## src/rtl/seg7_scan_if.sv

```systemverilog
// ---------------------------------------------------------------------------
// seg7_scan_if
// Bundles the display driver's data-side signals.
//   scan_clk    : divided scan clock, treated as plain data by the driver
//   data_in     : eight hex nibbles, nibble i shown on digit i
//   dp_in       : decimal point per digit, 1 = lit
//   lzb_en      : leading-zero blanking enable
//   an          : digit anodes, active-low
//   seg         : {dp,g,f,e,d,c,b,a}, active-low
//   frame_start : one-cycle pulse when digit 0 becomes active
// master = data source / board side, slave = seg7_scan.
// ---------------------------------------------------------------------------
interface seg7_scan_if;
  localparam int unsigned DATA_W = 32;
  localparam int unsigned NDIG   = 8;

  logic              scan_clk;
  logic [DATA_W-1:0] data_in;
  logic [NDIG-1:0]   dp_in;
  logic              lzb_en;
  logic [NDIG-1:0]   an;
  logic [7:0]        seg;
  logic              frame_start;

  modport master (
    output scan_clk, data_in, dp_in, lzb_en,
    input  an, seg, frame_start
  );

  modport slave (
    input  scan_clk, data_in, dp_in, lzb_en,
    output an, seg, frame_start
  );
endinterface

```

## src/rtl/seg7_scan.sv

```systemverilog
// ---------------------------------------------------------------------------
// seg7_scan
// Multiplexed seven-segment driver scanning DIGITS hex digits. The divided
// scan clock is synchronised into the clk domain and its rising edge becomes
// a one-cycle tick that advances the digit index. Display data is latched
// once per frame, on the tick that wraps the index back to digit 0.
// Ports:
//   clk    : system clock
//   rst_n  : asynchronous active-low reset
//   disp   : seg7_scan_if.slave (scan_clk, data_in, dp_in, lzb_en in;
//            an, seg, frame_start out, all registered)
// ---------------------------------------------------------------------------
module seg7_scan #(
  parameter int unsigned DIGITS = 8
) (
  input  logic        clk,
  input  logic        rst_n,
  seg7_scan_if.slave  disp
);

  localparam int unsigned IDX_W  = 3;
  localparam int unsigned NDIG   = 8;
  localparam int unsigned DATA_W = 32;
  localparam logic [IDX_W-1:0] LAST_IDX = IDX_W'(DIGITS - 1);

  // Segment patterns {g,f,e,d,c,b,a}, active-low.
  function automatic logic [6:0] hex_decode(input logic [3:0] nib);
    logic [6:0] p;
    p = 7'h7F;
    case (nib)
      4'h0: p = 7'h40;
      4'h1: p = 7'h79;
      4'h2: p = 7'h24;
      4'h3: p = 7'h30;
      4'h4: p = 7'h19;
      4'h5: p = 7'h12;
      4'h6: p = 7'h02;
      4'h7: p = 7'h78;
      4'h8: p = 7'h00;
      4'h9: p = 7'h10;
      4'hA: p = 7'h08;
      4'hB: p = 7'h03;
      4'hC: p = 7'h46;
      4'hD: p = 7'h21;
      4'hE: p = 7'h06;
      4'hF: p = 7'h0E;
      default: p = 7'h7F;
    endcase
    return p;
  endfunction

  // State
  logic              s1_q, s2_q, s3_q;
  logic [IDX_W-1:0]  idx_q, idx_d;
  logic [DATA_W-1:0] shadow_data_q, shadow_data_d;
  logic [NDIG-1:0]   shadow_dp_q, shadow_dp_d;
  logic              shadow_lzb_q, shadow_lzb_d;
  logic [NDIG-1:0]   an_q, an_d;
  logic [7:0]        seg_q, seg_d;
  logic              frame_start_q, frame_start_d;

  // Decode helpers
  logic              tick_c;
  logic              wrap_c;
  logic [3:0]        sel_nib_c;
  logic [NDIG-1:0]   nib_nz_c;
  logic              upper_nz_c;
  logic              blank_c;

  // Three-flop synchroniser; the third flop only serves edge detection.
  always_ff @(posedge clk or negedge rst_n) begin
    if (!rst_n) begin
      s1_q <= 1'b0;
      s2_q <= 1'b0;
      s3_q <= 1'b0;
    end else begin
      s1_q <= disp.scan_clk;
      s2_q <= s1_q;
      s3_q <= s2_q;
    end
  end

  // Index advance and frame latch.
  always_comb begin
    tick_c        = s2_q & ~s3_q;
    // >= keeps the index legal even if it were ever disturbed.
    wrap_c        = (idx_q >= LAST_IDX);
    idx_d         = idx_q;
    shadow_data_d = shadow_data_q;
    shadow_dp_d   = shadow_dp_q;
    shadow_lzb_d  = shadow_lzb_q;
    if (tick_c) begin
      if (wrap_c) begin
        idx_d         = '0;
        shadow_data_d = disp.data_in;
        shadow_dp_d   = disp.dp_in;
        shadow_lzb_d  = disp.lzb_en;
      end else begin
        idx_d = idx_q + IDX_W'(1);
      end
    end
  end

  // Per-digit non-zero flags; digits beyond DIGITS never count.
  for (genvar g = 0; g < NDIG; g++) begin : g_nz
    assign nib_nz_c[g] = (g < DIGITS) && (shadow_data_d[4*g +: 4] != 4'h0);
  end

  // Output patterns are computed from the post-tick index and shadow.
  always_comb begin
    sel_nib_c     = shadow_data_d[{idx_d, 2'b00} +: 4];
    upper_nz_c    = |(nib_nz_c >> idx_d);
    blank_c       = shadow_lzb_d && (idx_d != '0) && !upper_nz_c;
    an_d          = an_q;
    seg_d         = seg_q;
    frame_start_d = tick_c & wrap_c;
    if (tick_c) begin
      an_d        = '1;
      an_d[idx_d] = 1'b0;
      seg_d       = {~shadow_dp_d[idx_d], blank_c ? 7'h7F : hex_decode(sel_nib_c)};
    end
  end

  // Index, shadow and output registers; reset darkens the display.
  always_ff @(posedge clk or negedge rst_n) begin
    if (!rst_n) begin
      idx_q         <= '0;
      shadow_data_q <= '0;
      shadow_dp_q   <= '0;
      shadow_lzb_q  <= 1'b0;
      an_q          <= '1;
      seg_q         <= '1;
      frame_start_q <= 1'b0;
    end else begin
      idx_q         <= idx_d;
      shadow_data_q <= shadow_data_d;
      shadow_dp_q   <= shadow_dp_d;
      shadow_lzb_q  <= shadow_lzb_d;
      an_q          <= an_d;
      seg_q         <= seg_d;
      frame_start_q <= frame_start_d;
    end
  end

  assign disp.an          = an_q;
  assign disp.seg         = seg_q;
  assign disp.frame_start = frame_start_q;

endmodule

```

## src/flat_wrapper.sv

```systemverilog
// flat-port wrapper written by rule: the top's interface ports become plain ports
module seg7_scan_flat 
#(
  parameter int unsigned DIGITS = 8
)
  (clk, rst_n, disp_scan_clk, disp_data_in, disp_dp_in, disp_lzb_en, disp_an, disp_seg, disp_frame_start);
  seg7_scan_if disp_i ();
  input  logic clk;
  input  logic rst_n;
  input wire logic [$bits(disp_i.scan_clk)-1:0] disp_scan_clk;
  input wire logic [$bits(disp_i.data_in)-1:0] disp_data_in;
  input wire logic [$bits(disp_i.dp_in)-1:0] disp_dp_in;
  input wire logic [$bits(disp_i.lzb_en)-1:0] disp_lzb_en;
  output wire logic [$bits(disp_i.an)-1:0] disp_an;
  output wire logic [$bits(disp_i.seg)-1:0] disp_seg;
  output wire logic [$bits(disp_i.frame_start)-1:0] disp_frame_start;
  assign disp_i.scan_clk = disp_scan_clk;
  assign disp_i.data_in = disp_data_in;
  assign disp_i.dp_in = disp_dp_in;
  assign disp_i.lzb_en = disp_lzb_en;
  assign disp_an = disp_i.an;
  assign disp_seg = disp_i.seg;
  assign disp_frame_start = disp_i.frame_start;
  seg7_scan #(.DIGITS(DIGITS)) u_core (.clk(clk), .rst_n(rst_n), .disp(disp_i));
endmodule
```

## config.mk

```make
export PLATFORM = ihp-sg13g2
export DESIGN_NAME = seg7_scan_flat
export DESIGN_NICKNAME = d
export VERILOG_FILES = /design/src/rtl/seg7_scan_if.sv /design/src/rtl/seg7_scan.sv /design/src/flat_wrapper.sv
export SDC_FILE = /design/constraint.sdc
export NUM_CORES = 1
export LEC_CHECK = 0
export BUFFER_PORTS_ARGS = -buffer_cell sg13g2_buf_4
export CORE_ASPECT_RATIO = 1.2
export CORE_MARGIN = 20
export CORE_UTILIZATION = 54
export DETAILED_ROUTE_END_ITERATION = 8
export PLACE_DENSITY_LB_ADDON = 0.2
export SLEW_MARGIN = 20
export SYNTH_ARGS = -nofsm -noshare
export SYNTH_HDL_FRONTEND = slang
export SYNTH_SLANG_ARGS = --single-unit
```

## constraint.sdc

```tcl
create_clock -name clk -period 4.28 [get_ports clk]
set_input_delay 0.428 -clock clk [delete_from_list [all_inputs] [get_ports clk]]
set_output_delay 0.428 -clock clk [all_outputs]
set_load 0.05 [all_outputs]
```

---- After elaboration in Yosys (flattened, before gate mapping) ----
Memory sizes are Yosys's and may differ from the RTL's.
Index checks and enable logic that the tools add are counted.
cells by class
  reduce and logical (&&, ||, !) cells .... 14
  multiplexer cells ....................... 13
  add/subtract/negate cells ............... 1
  order comparisons ....................... 3
  shift operators ......................... 2
  bitwise logic cells ..................... 5
operators with widths
  cell                 number
  $mux 32              2
  $reduce_bool 4->1    8
  $shiftx 32x6->4      1
  $mux 8               2
  $not 8->8            1
  $reduce_or 8->1      1
  $shr 8x3->8          1
  $mux 7               1
  $mux 3               2
  $lt 3x4->1 const B   1
  $mux 1               4
  $add 3x1->3 const B  1
  $bmux 1 s3           1
  $demux 1 s3          1
  $ge 3x1->1 const B   1
  $ge 3x3->1 const B   1
  $logic_and 1x1->1    3
  $reduce_bool 3->1    1
  $and 1x1->1          2
  $not 1->1            2
  $logic_not 1->1      1
word-level totals
  bits in registers ....................... 64
  ROM bits ................................ 112
  word-level logic and storage cells ...... 49
  input port bits ......................... 44
  memories ................................ 1
memory list
  memory            words  width  rd ports  clocked after Yosys merged registers in  write ports  RTL line         RTL
  (name not given)  16     7      1         0                                        0            seg7_scan.sv:30  case (nib)

---- Depth between registers and ports, before layout ----
Gate-level depths: netlist of run 1.
  depth after elaboration ................. 9
  gate-level depth with buffers ........... 11

---- Least setup slack after synthesis of run 1 ----
Ideal clock, no wire load.
  kind .................................... input-to-reg
  start point ............................. in disp_data_in[18]
  end point ............................... reg u_core.seg_q[2], in the netlist u_core.disp.seg[2]
  library setup time ...................... 119 ps
  arrival time ............................ 1380 ps
  stages on the path ...................... 7
  setup slack ............................. 2781 ps
  cells stage by stage .................... or4_1 > or3_1 > and3_1 > or4_1 > a22oi_1 > a221oi_1 > a21o_1
on the way
  cells in the longest elaborated chain, start to end .. 8
  elaborated cells between the ends (all ways) .. 10
ends and longest elaborated chain
  element                                               RTL line            RTL
  from (decl)                                           flat_wrapper.sv:11  input wire logic [$bits(disp_i.data_in)-1:0] disp_data_in;
  $mux 32 (*)                                           seg7_scan.sv:93     if (wrap_c) begin
  $mux 32 (*)                                           seg7_scan.sv:92     if (tick_c) begin
  branches (longest 5 deep; another with $mem_v2 16x7)  -
  $mux 7 (*)                                            seg7_scan.sv:120    seg_d = {~shadow_dp_d[idx_d], blank_c ? 7'h7F : hex_decode(sel_nib_c)};
  to (signal assigned)                                  seg7_scan.sv:140    seg_q <= seg_d;
  to (decl)                                             seg7_scan.sv:59     logic [7:0] seg_q, seg_d;
Every way passes the cells marked *.
A chain may end at the register's enable or synchronous reset.

---- Final worst setup path of run 1 ----
  start point ............................. reg u_core.idx_q[0]
  end point ............................... reg u_core.shadow_data_q[8]
on the way
  cells in the longest elaborated chain, start to end .. 3
ends and longest elaborated chain
  element                      RTL line          RTL
  from (decl)                  seg7_scan.sv:54   logic [IDX_W-1:0] idx_q, idx_d;
  from (signal assigned)       seg7_scan.sv:135  idx_q <= idx_d;
  $ge 3x3->1                   seg7_scan.sv:87   wrap_c = (idx_q >= LAST_IDX);
  $mux 32                      seg7_scan.sv:93
  $mux 32                      seg7_scan.sv:92
  net u_core.shadow_data_d[8]  seg7_scan.sv:55   logic [DATA_W-1:0] shadow_data_q, shadow_data_d;
  to (signal assigned)         seg7_scan.sv:136  shadow_data_q <= shadow_data_d;
  to (decl)                    seg7_scan.sv:55
The timed path passes the listed nets, and every way through them passes these cells.

==> out/metrics.cfg, run 1 <==
[routing]
metal4_length_um = 620
wl_metal3_mm = 5.47
ant_nets = 0
dr.pass1.iters = 4
wl_per_cell_um = 30.3
vias_per_cell = 6.82
wl_mm = 12.7
via_count = 2870
drt_iter0_markers = 164
post-route-drc-count = 0
wl_metal2_mm = 6.66

[clocking]
cts-resized-gates = 0
htreeDepth = 4
clk_pin_slew_ps = 30
clk_latency_ps = 330
cts_tree = built
cts-root-buf = buf_4
cts_buffers = 17
max-clock-path-buffers = 2
cts_sinks = 63
hold_buffers = 0
cts_setup_buffers = 0

[grt]
grt_pass1_wl_mm = 20.5
antenna_found_initial = 0
grt_pass1_vias = 3015
overflow = 0
track_usage_pct = 8.28
grt_start_max_net_pins = 17

[critical_path]
path_max_fanout = 8
cp_common_cell = buf_1
path_cells = nand3b_1 -> or2_1 -> inv_8 -> buf_1 -> buf_1 -> buf_1 -> buf_1 -> mux2_1
end_kind = flop
rr_worst_depth = 8
regToRegEndpoint = u_core.shadow_data_q[8]$_DFF_PN0_
startpoint_type = flop
timing.rr.start = u_core.idx_q[0]$_DFF_PN0_
arrival_ps = 2190
worst_path_largest_cell_delay_ps = 260
critical_path_class = reg2reg
rrSetupSlack_ps = 2300
crit_slowest_cell = nand3b_1
cp.required_ps = 4490

[power_and_ir_drop]
p_clk_share_pct = 15.7
comb_power_share_pct = 37.9
intPower_uw = 1940
peakVddDrop_mv = 3.29
p_leak_uw = 0.283
power_density_nw_per_um2 = 372
finalPower_uw = 2820
p_sw_uw = 879
power_frac_seq_pct = 46.5
swShare_pct = 31.2

[worst_hold_path]
hold_start = disp_scan_clk
holdPathStages = 1
hold-path-endpoint = u_core.s1_q$_DFF_PN0_
hold_path.class = in2reg

[timing]
skew_ps = 3.64
relSlewSlack_pct = 82.0
fmax_mhz = 505
fin_tns_setup_ps = 0
finalCritPeriodShare_pct = 46.2
setup_viol = 0
rsz0062_at_grt = false
setup_slack_ps = 2300
hold_violations = 0
min_period_ps = 1980
drv_slew = 0
worst_pin_slew_ps = 452
hold_ws_ps = 184
drv_fanout = 1

[finish]
multi_input_area_um2 = 2850
fin_nets = 466
nFillCells = 515
syn2layout_area_growth_pct = 19.0
layout-drive-gt1-share_pct = 21.4
n_antenna_cell = 0
final_cell_count_no_fill = 421
regArea_um2 = 3090

[synth]
seq_area_frac_synth_pct = 48.6
synth_top_area_share_pct = 48.6
netlist_area_um2 = 6360
synthXorXnorAreaFrac_pct = 0.685
yosys-mux-area-fraction_pct = 16.4
synth_compound_area_share_pct = 10.8
netlist_instances = 335
synth_warnings = 1
ys_top_cells_by_area = dfrbpq_1 49%, mux2_1 15%, o21ai_1 3.3%, a22oi_1 2.2%, a221oi_1 2.1%
synth.avg_cell_area_um2 = 19.0
synth_comb_area_leader = simple AND/OR/NAND/NOR gates
ys_types = 39
ys.flop_type = dfrbpq_1
synth_nets = 379
synth.ff_latch_count = 63
yosysTopAreaCell = dfrbpq_1
synth-simple-area-share_pct = 17.0

[placement]
place_worst_setup_slack_ps = 2340
placed_cells = 403
globalplace.congestion = 0.507
port_buffers = 60
dp_hpwl_mm = 10.4

[run_status]
violations = fanout limit
status = finished with violations

[die]
die_h_um = 159
boundaryPins = 61
taps = 0
chipWidth_um = 139
core_area_um2 = 11200
initial_core_util_pct = 57.0
die-area_um2 = 22100
num_rows = 30

[run]
max_cap_viol_count = 0

[Yosys cell counts, types with 7 or more instances]
cell type,n
nand2_1,15
nor4_1,10
nor3_1,9
nor2_1,11
and2_1,8
a221oi_1,9
mux2_1,52
nand4_1,8
inv_1,20
o21ai_1,23
dfrbpq_1,63
a22oi_1,13
a21oi_1,10
buf_2,8
a21o_1,7
[through the flow]
step                cell area [µm²]  utilization, %
floorplan                      6360               -
global placement               7170            64.2
detailed placement             7170            64.2
CTS                            7560            67.8
global route                   7560            67.8
finish                         7560            67.8
[layout by cell type (no fill, tap or decap), types with 2 or more instances in the layout]
master / netlist / layout
nand4_1: 8 / 8
nor2b_1: 5 / 5
or4_1: 6 / 6
and4_1: 5 / 5
nor2_1: 11 / 11
a221oi_1: 9 / 9
buf_1: 6 / 30
buf_8: 5 / 16
or3_1: 3 / 3
or4_2: 3 / 3
inv_1: 20 / 21
or2_1: 3 / 3
mux4_1: 2 / 2
nand3_1: 5 / 5
nand2b_1: 6 / 6
a22oi_1: 13 / 13
buf_4: 3 / 61
mux2_1: 52 / 52
nor3_1: 9 / 9
dfrbpq_1: 63 / 63
and3_1: 3 / 3
o21ai_1: 23 / 23
and2_1: 8 / 8
a21oi_1: 10 / 10
nand2_1: 15 / 15
a21o_1: 7 / 7
a21oi_2: 2 / 2
xnor2_1: 3 / 3
nor4_1: 10 / 10
[critical path: cells and delay by family, from the launching register on]
family	cells	cell delay (ps)
muxes	1	200
and+or+nand+nor	2	520
DFF	1	230
buffers and inverters	5	910
[kinds of logic (layout without fill, tap and decap cells)]
logic type                count (synthesis)  count (layout)
AOI/OAI and AO/OA                        64              64
xor gates and xnor gates                  3               3
buffers and inverters                    44             130
DFF                                      63              63
muxes                                    55              55
and+or+nand+nor                         106             106
[worst max-delay path by stage]
stage,from,endpoint,slack [ps],cells past startpoint
after floorplan,disp_data_in[18],u_core.disp.seg[2]$_DFFE_PN1P_,2780,7
after global placement,u_core.idx_q[0]$_DFF_PN0_,u_core.shadow_data_q[8]$_DFF_PN0_,2420,8
after detailed placement,u_core.idx_q[0]$_DFF_PN0_,u_core.shadow_data_q[8]$_DFF_PN0_,2340,8
after CTS,u_core.idx_q[0]$_DFF_PN0_,u_core.shadow_data_q[8]$_DFF_PN0_,2300,8
after global routing,u_core.idx_q[0]$_DFF_PN0_,u_core.shadow_data_q[8]$_DFF_PN0_,2160,8
final,u_core.idx_q[0]$_DFF_PN0_,u_core.shadow_data_q[8]$_DFF_PN0_,2300,8
[layout make-up]
class / count / area share [%]
repair buffers: 90 / 14.4
clock inverters: 1 / 0.0720
inverters: 22 / 1.82
multi-input cells: 228 / 37.7
clock buffers: 17 / 5.18
flip-flops and latches: 63 / 40.8
[power by group through the flow]
stage / Combinational (µW) / Sequential, µW / Clock [µW]
floorplan: 852 / 1250 / 0
global placement: 1040 / 1320 / 0
detailed placement: 1050 / 1320 / 0
CTS: 1060 / 1310 / 448
global route: 1150 / 1330 / 472
finish: 1070 / 1310 / 442
[routing by layer]
metal | vias up | share of wire [%] | GRT usage (%)
Metal5 | - | 0 | 0
Metal4 | 0 | 4.9 | 0.124
Metal3 | 86 | 43 | 12.6
Metal2 | 1331 | 52 | 21.4
Metal1 | 1453 | - | -
[state kept, by name, summed over array words and instances (netlist names)]
name                     count
u_core.shadow_data_q        32
u_core.disp.an               8
u_core.disp.seg              8
u_core.shadow_dp_q           7
u_core.idx_q                 3
u_core.disp.frame_start      1
u_core.s1_q                  1
u_core.s2_q                  1
u_core.s3_q                  1
u_core.shadow_lzb_q          1
Power figures use the tool's default switching activity.
==> run 2: changes to the inputs <==
- CORE_UTILIZATION: 54 -> 51
- clock period: 4.28 -> 1.8 ns (I/O delays scaled with it)
==> run 2 against run 1 <==
  * Non-clock buffer count up 19
  * Wire length rose by 4.0%
  * Combinational power increased by 150%
  * Critical path type unchanged
  * Worst setup slack lost 2200 ps
  * Via count increased by 2.2%
  * Utilization down 2.4 points
  * Highest routed layer unchanged
  * The run still ends with fanout limit unresolved
==> out/metrics.cfg, run 2 (synthesis results as in run 1) <==
[routing]
metal4_length_um = 659  ; was 620 µm
top_layer_used = Metal4  ; unchanged
via_count = 2933  ; was 2870
wl_mm = 13.3  ; was 12.7 mm
wl_metal3_mm = 5.27  ; was 5.47 mm
wl_metal2_mm = 7.33  ; was 6.66 mm
dr.pass1.iters = 4  ; unchanged
wl_per_cell_um = 30.1  ; was 30.3 µm
drt_iter0_markers = 136  ; was 164
vias_per_cell = 6.67  ; was 6.82
post-route-drc-count = 0  ; unchanged
ant_nets = 0  ; unchanged

[die]
die_h_um = 162  ; was 159 µm
die-area_um2 = 23000  ; was 22100 µm²
chipWidth_um = 142  ; was 139 µm
initial_core_util_pct = 53.6  ; was 57.0%
boundaryPins = 61  ; unchanged
core_area_um2 = 11900  ; was 11200 µm²
num_rows = 31  ; was 30
taps = 0  ; unchanged

[power_and_ir_drop]
intPower_uw = 4670  ; was 1940 µW
p_sw_uw = 2130  ; was 879 µW
comb_power_share_pct = 38.8  ; was 37.9%
p_clk_share_pct = 15.5  ; was 15.7%
peakVddDrop_mv = 9.17  ; was 3.29 mV
p_leak_uw = 0.309  ; was 0.283 µW
swShare_pct = 31.3  ; was 31.2%
power_density_nw_per_um2 = 877  ; was 372 nW/µm²
power_frac_seq_pct = 45.7  ; was 46.5%

[timing]
relSlewSlack_pct = 87.3  ; was 82.0%
rsz0062_at_grt = false  ; unchanged
drv_slew = 0  ; unchanged
worst_pin_slew_ps = 318  ; was 452 ps
fin_tns_setup_ps = 0  ; unchanged
hold_ws_ps = 37.0  ; was 184 ps
finalCritPeriodShare_pct = 95.4  ; was 46.2%
fmax_mhz = 582  ; was 505 MHz
drv_fanout = 1  ; unchanged
setup_viol = 0  ; unchanged
hold_violations = 0  ; unchanged
min_period_ps = 1720  ; was 1980 ps
skew_ps = 6.48  ; was 3.64 ps

[finish]
mostFrequentLayoutCell = dfrbpq_1  ; unchanged
fin_nets = 485  ; was 466
fin_area_um2 = 7750  ; was 7560 µm²
layout-drive-gt1-share_pct = 22.7  ; was 21.4%
largest_reg_flops = 32  ; unchanged
layout_common_cells = 63 x dfrbpq_1, 62 x buf_4, 52 x mux2_1, 39 x buf_1, 23 x o21ai_1  ; was 63 x dfrbpq_1, 61 x buf_4, 52 x mux2_1, 30 x buf_1, 23 x o21ai_1
largest_register = u_core.shadow_data_q  ; unchanged
final_cell_count_no_fill = 440  ; was 421
syn2layout_area_growth_pct = 22.0  ; was 19.0%
n_antenna_cell = 0  ; unchanged
final_core_util_pct = 65.3  ; was 67.8%
nFillCells = 595  ; was 515

[critical_path]
crit_slowest_cell = dfrbpq_1  ; was nand3b_1
cp.required_ps = 2020  ; was 4490 ps
path_max_fanout = 8  ; unchanged
critical_path_class = reg2reg  ; unchanged
startpoint_type = flop  ; unchanged
critPathTopFamily = simple AND/OR/NAND/NOR gates  ; was buffers and inverters
path_cells = buf_2 -> buf_1 -> mux4_1 -> nand2_1 -> nand4_1 -> nor3_2 -> a221oi_1 -> a21o_1  ; was nand3b_1 -> or2_1 -> inv_8 -> buf_1 -> buf_1 -> buf_1 -> buf_1 -> mux2_1
end_kind = flop  ; unchanged
worst_path_largest_cell_delay_ps = 280  ; was 260 ps
path_buf_inv = 2  ; was 5
arrival_ps = 1940  ; was 2190 ps

[grt]
grt_start_max_net_pins = 17  ; unchanged
track_usage_pct = 8.24  ; was 8.28%
grt_pass1_vias = 3054  ; was 3015
overflow = 0  ; unchanged
grt_pass1_wl_mm = 20.7  ; was 20.5 mm
antenna_found_initial = 0  ; unchanged

[run_status]
status = finished with violations  ; unchanged
violations = fanout limit  ; unchanged

[placement]
placed_area_um2 = 7280  ; was 7170 µm²
dp_hpwl_mm = 10.6  ; was 10.4 mm
globalplace.congestion = 0.498  ; was 0.507
placed_cells = 418  ; was 403
port_buffers = 60  ; unchanged

[clocking]
cts-root-buf = buf_4  ; unchanged
htreeDepth = 4  ; unchanged
max-clock-path-buffers = 2  ; unchanged
cts_tree = built  ; unchanged
clk_pin_slew_ps = 30  ; about the same
cts_sinks = 63  ; unchanged
clk_latency_ps = 330  ; about the same
cts_buffers = 17  ; unchanged

[worst_hold_path]
hold_path.class = in2reg  ; unchanged

[run]
max_cap_viol_count = 0  ; unchanged

run 2: final cells by class:
cell class                 count  area [µm²]  area share [%]
sequential                    63        3090            39.8
multi-input combinational    228        2870            37.0
timing repair buffer         109        1260            16.3
clock buffer                  17         392            5.05
inverter                      22         138            1.78
clock inverter                 1        5.44          0.0702
run 2: what timing repair did:
| action | 4_1_cts | 5_1_grt |
|---|---|---|
| endpoints found under the hold margin | 1 | 1 |
| gates resized for setup | 0 | 3 |
| hold buffers | 1 | 1 |
| setup buffers | 1 | 1 |
| endpoints found under the setup margin | 1 | 5 |
| pin swaps | 1 | 1 |
| gates cloned | 0 | 0 |
run 2: path summary, 6_finish.rpt:
check	from	slack, ps	endpoint	cells after the start
setup / recovery	u_core.idx_q[1]$_DFF_PN0_	80	u_core.disp.seg[2]$_DFFE_PN1P_	8
hold / removal	disp_data_in[24]	40	u_core.shadow_data_q[24]$_DFF_PN0_	2
setup reg to reg	u_core.idx_q[1]$_DFF_PN0_	80	u_core.disp.seg[2]$_DFFE_PN1P_	8
hold reg to reg	u_core.s1_q$_DFF_PN0_	200	u_core.s2_q$_DFF_PN0_	0
max in group asynchronous	rst_n	1260	u_core.shadow_data_q[27]$_DFF_PN0_	3
min in group asynchronous	rst_n	50	u_core.s1_q$_DFF_PN0_	1
run 2: routing by layer:
| metal | vias to the layer above | global-route usage, % |
|---|---|---|
| Metal1 | 1490 | - |
| Metal2 | 1342 | 22.3 |
| Metal3 | 101 | 11.7 |
| Metal4 | 0 | 0.223 |
| Metal5 | - | 0 |
run 2: power groups by stage:
stage          registers, µW  logic, µW  clock network [µW]
6_report                3110       2630                1060
2_1_floorplan           2980       2030                   0
3_5_place_dp            3130       2560                   0
5_1_grt                 3160       2840                1150
3_3_place_gp            3120       2510                   0
4_1_cts                 3110       2600                1070
run 2: metrics by stage:
step                      setup WS, ps  total power [µW]
after CTS                         35.9              6790
after global routing              8.21              7150
after floorplan                    387              5000
after detailed placement         -31.0              5690
after global placement            14.4              5640
final                             82.8              6800
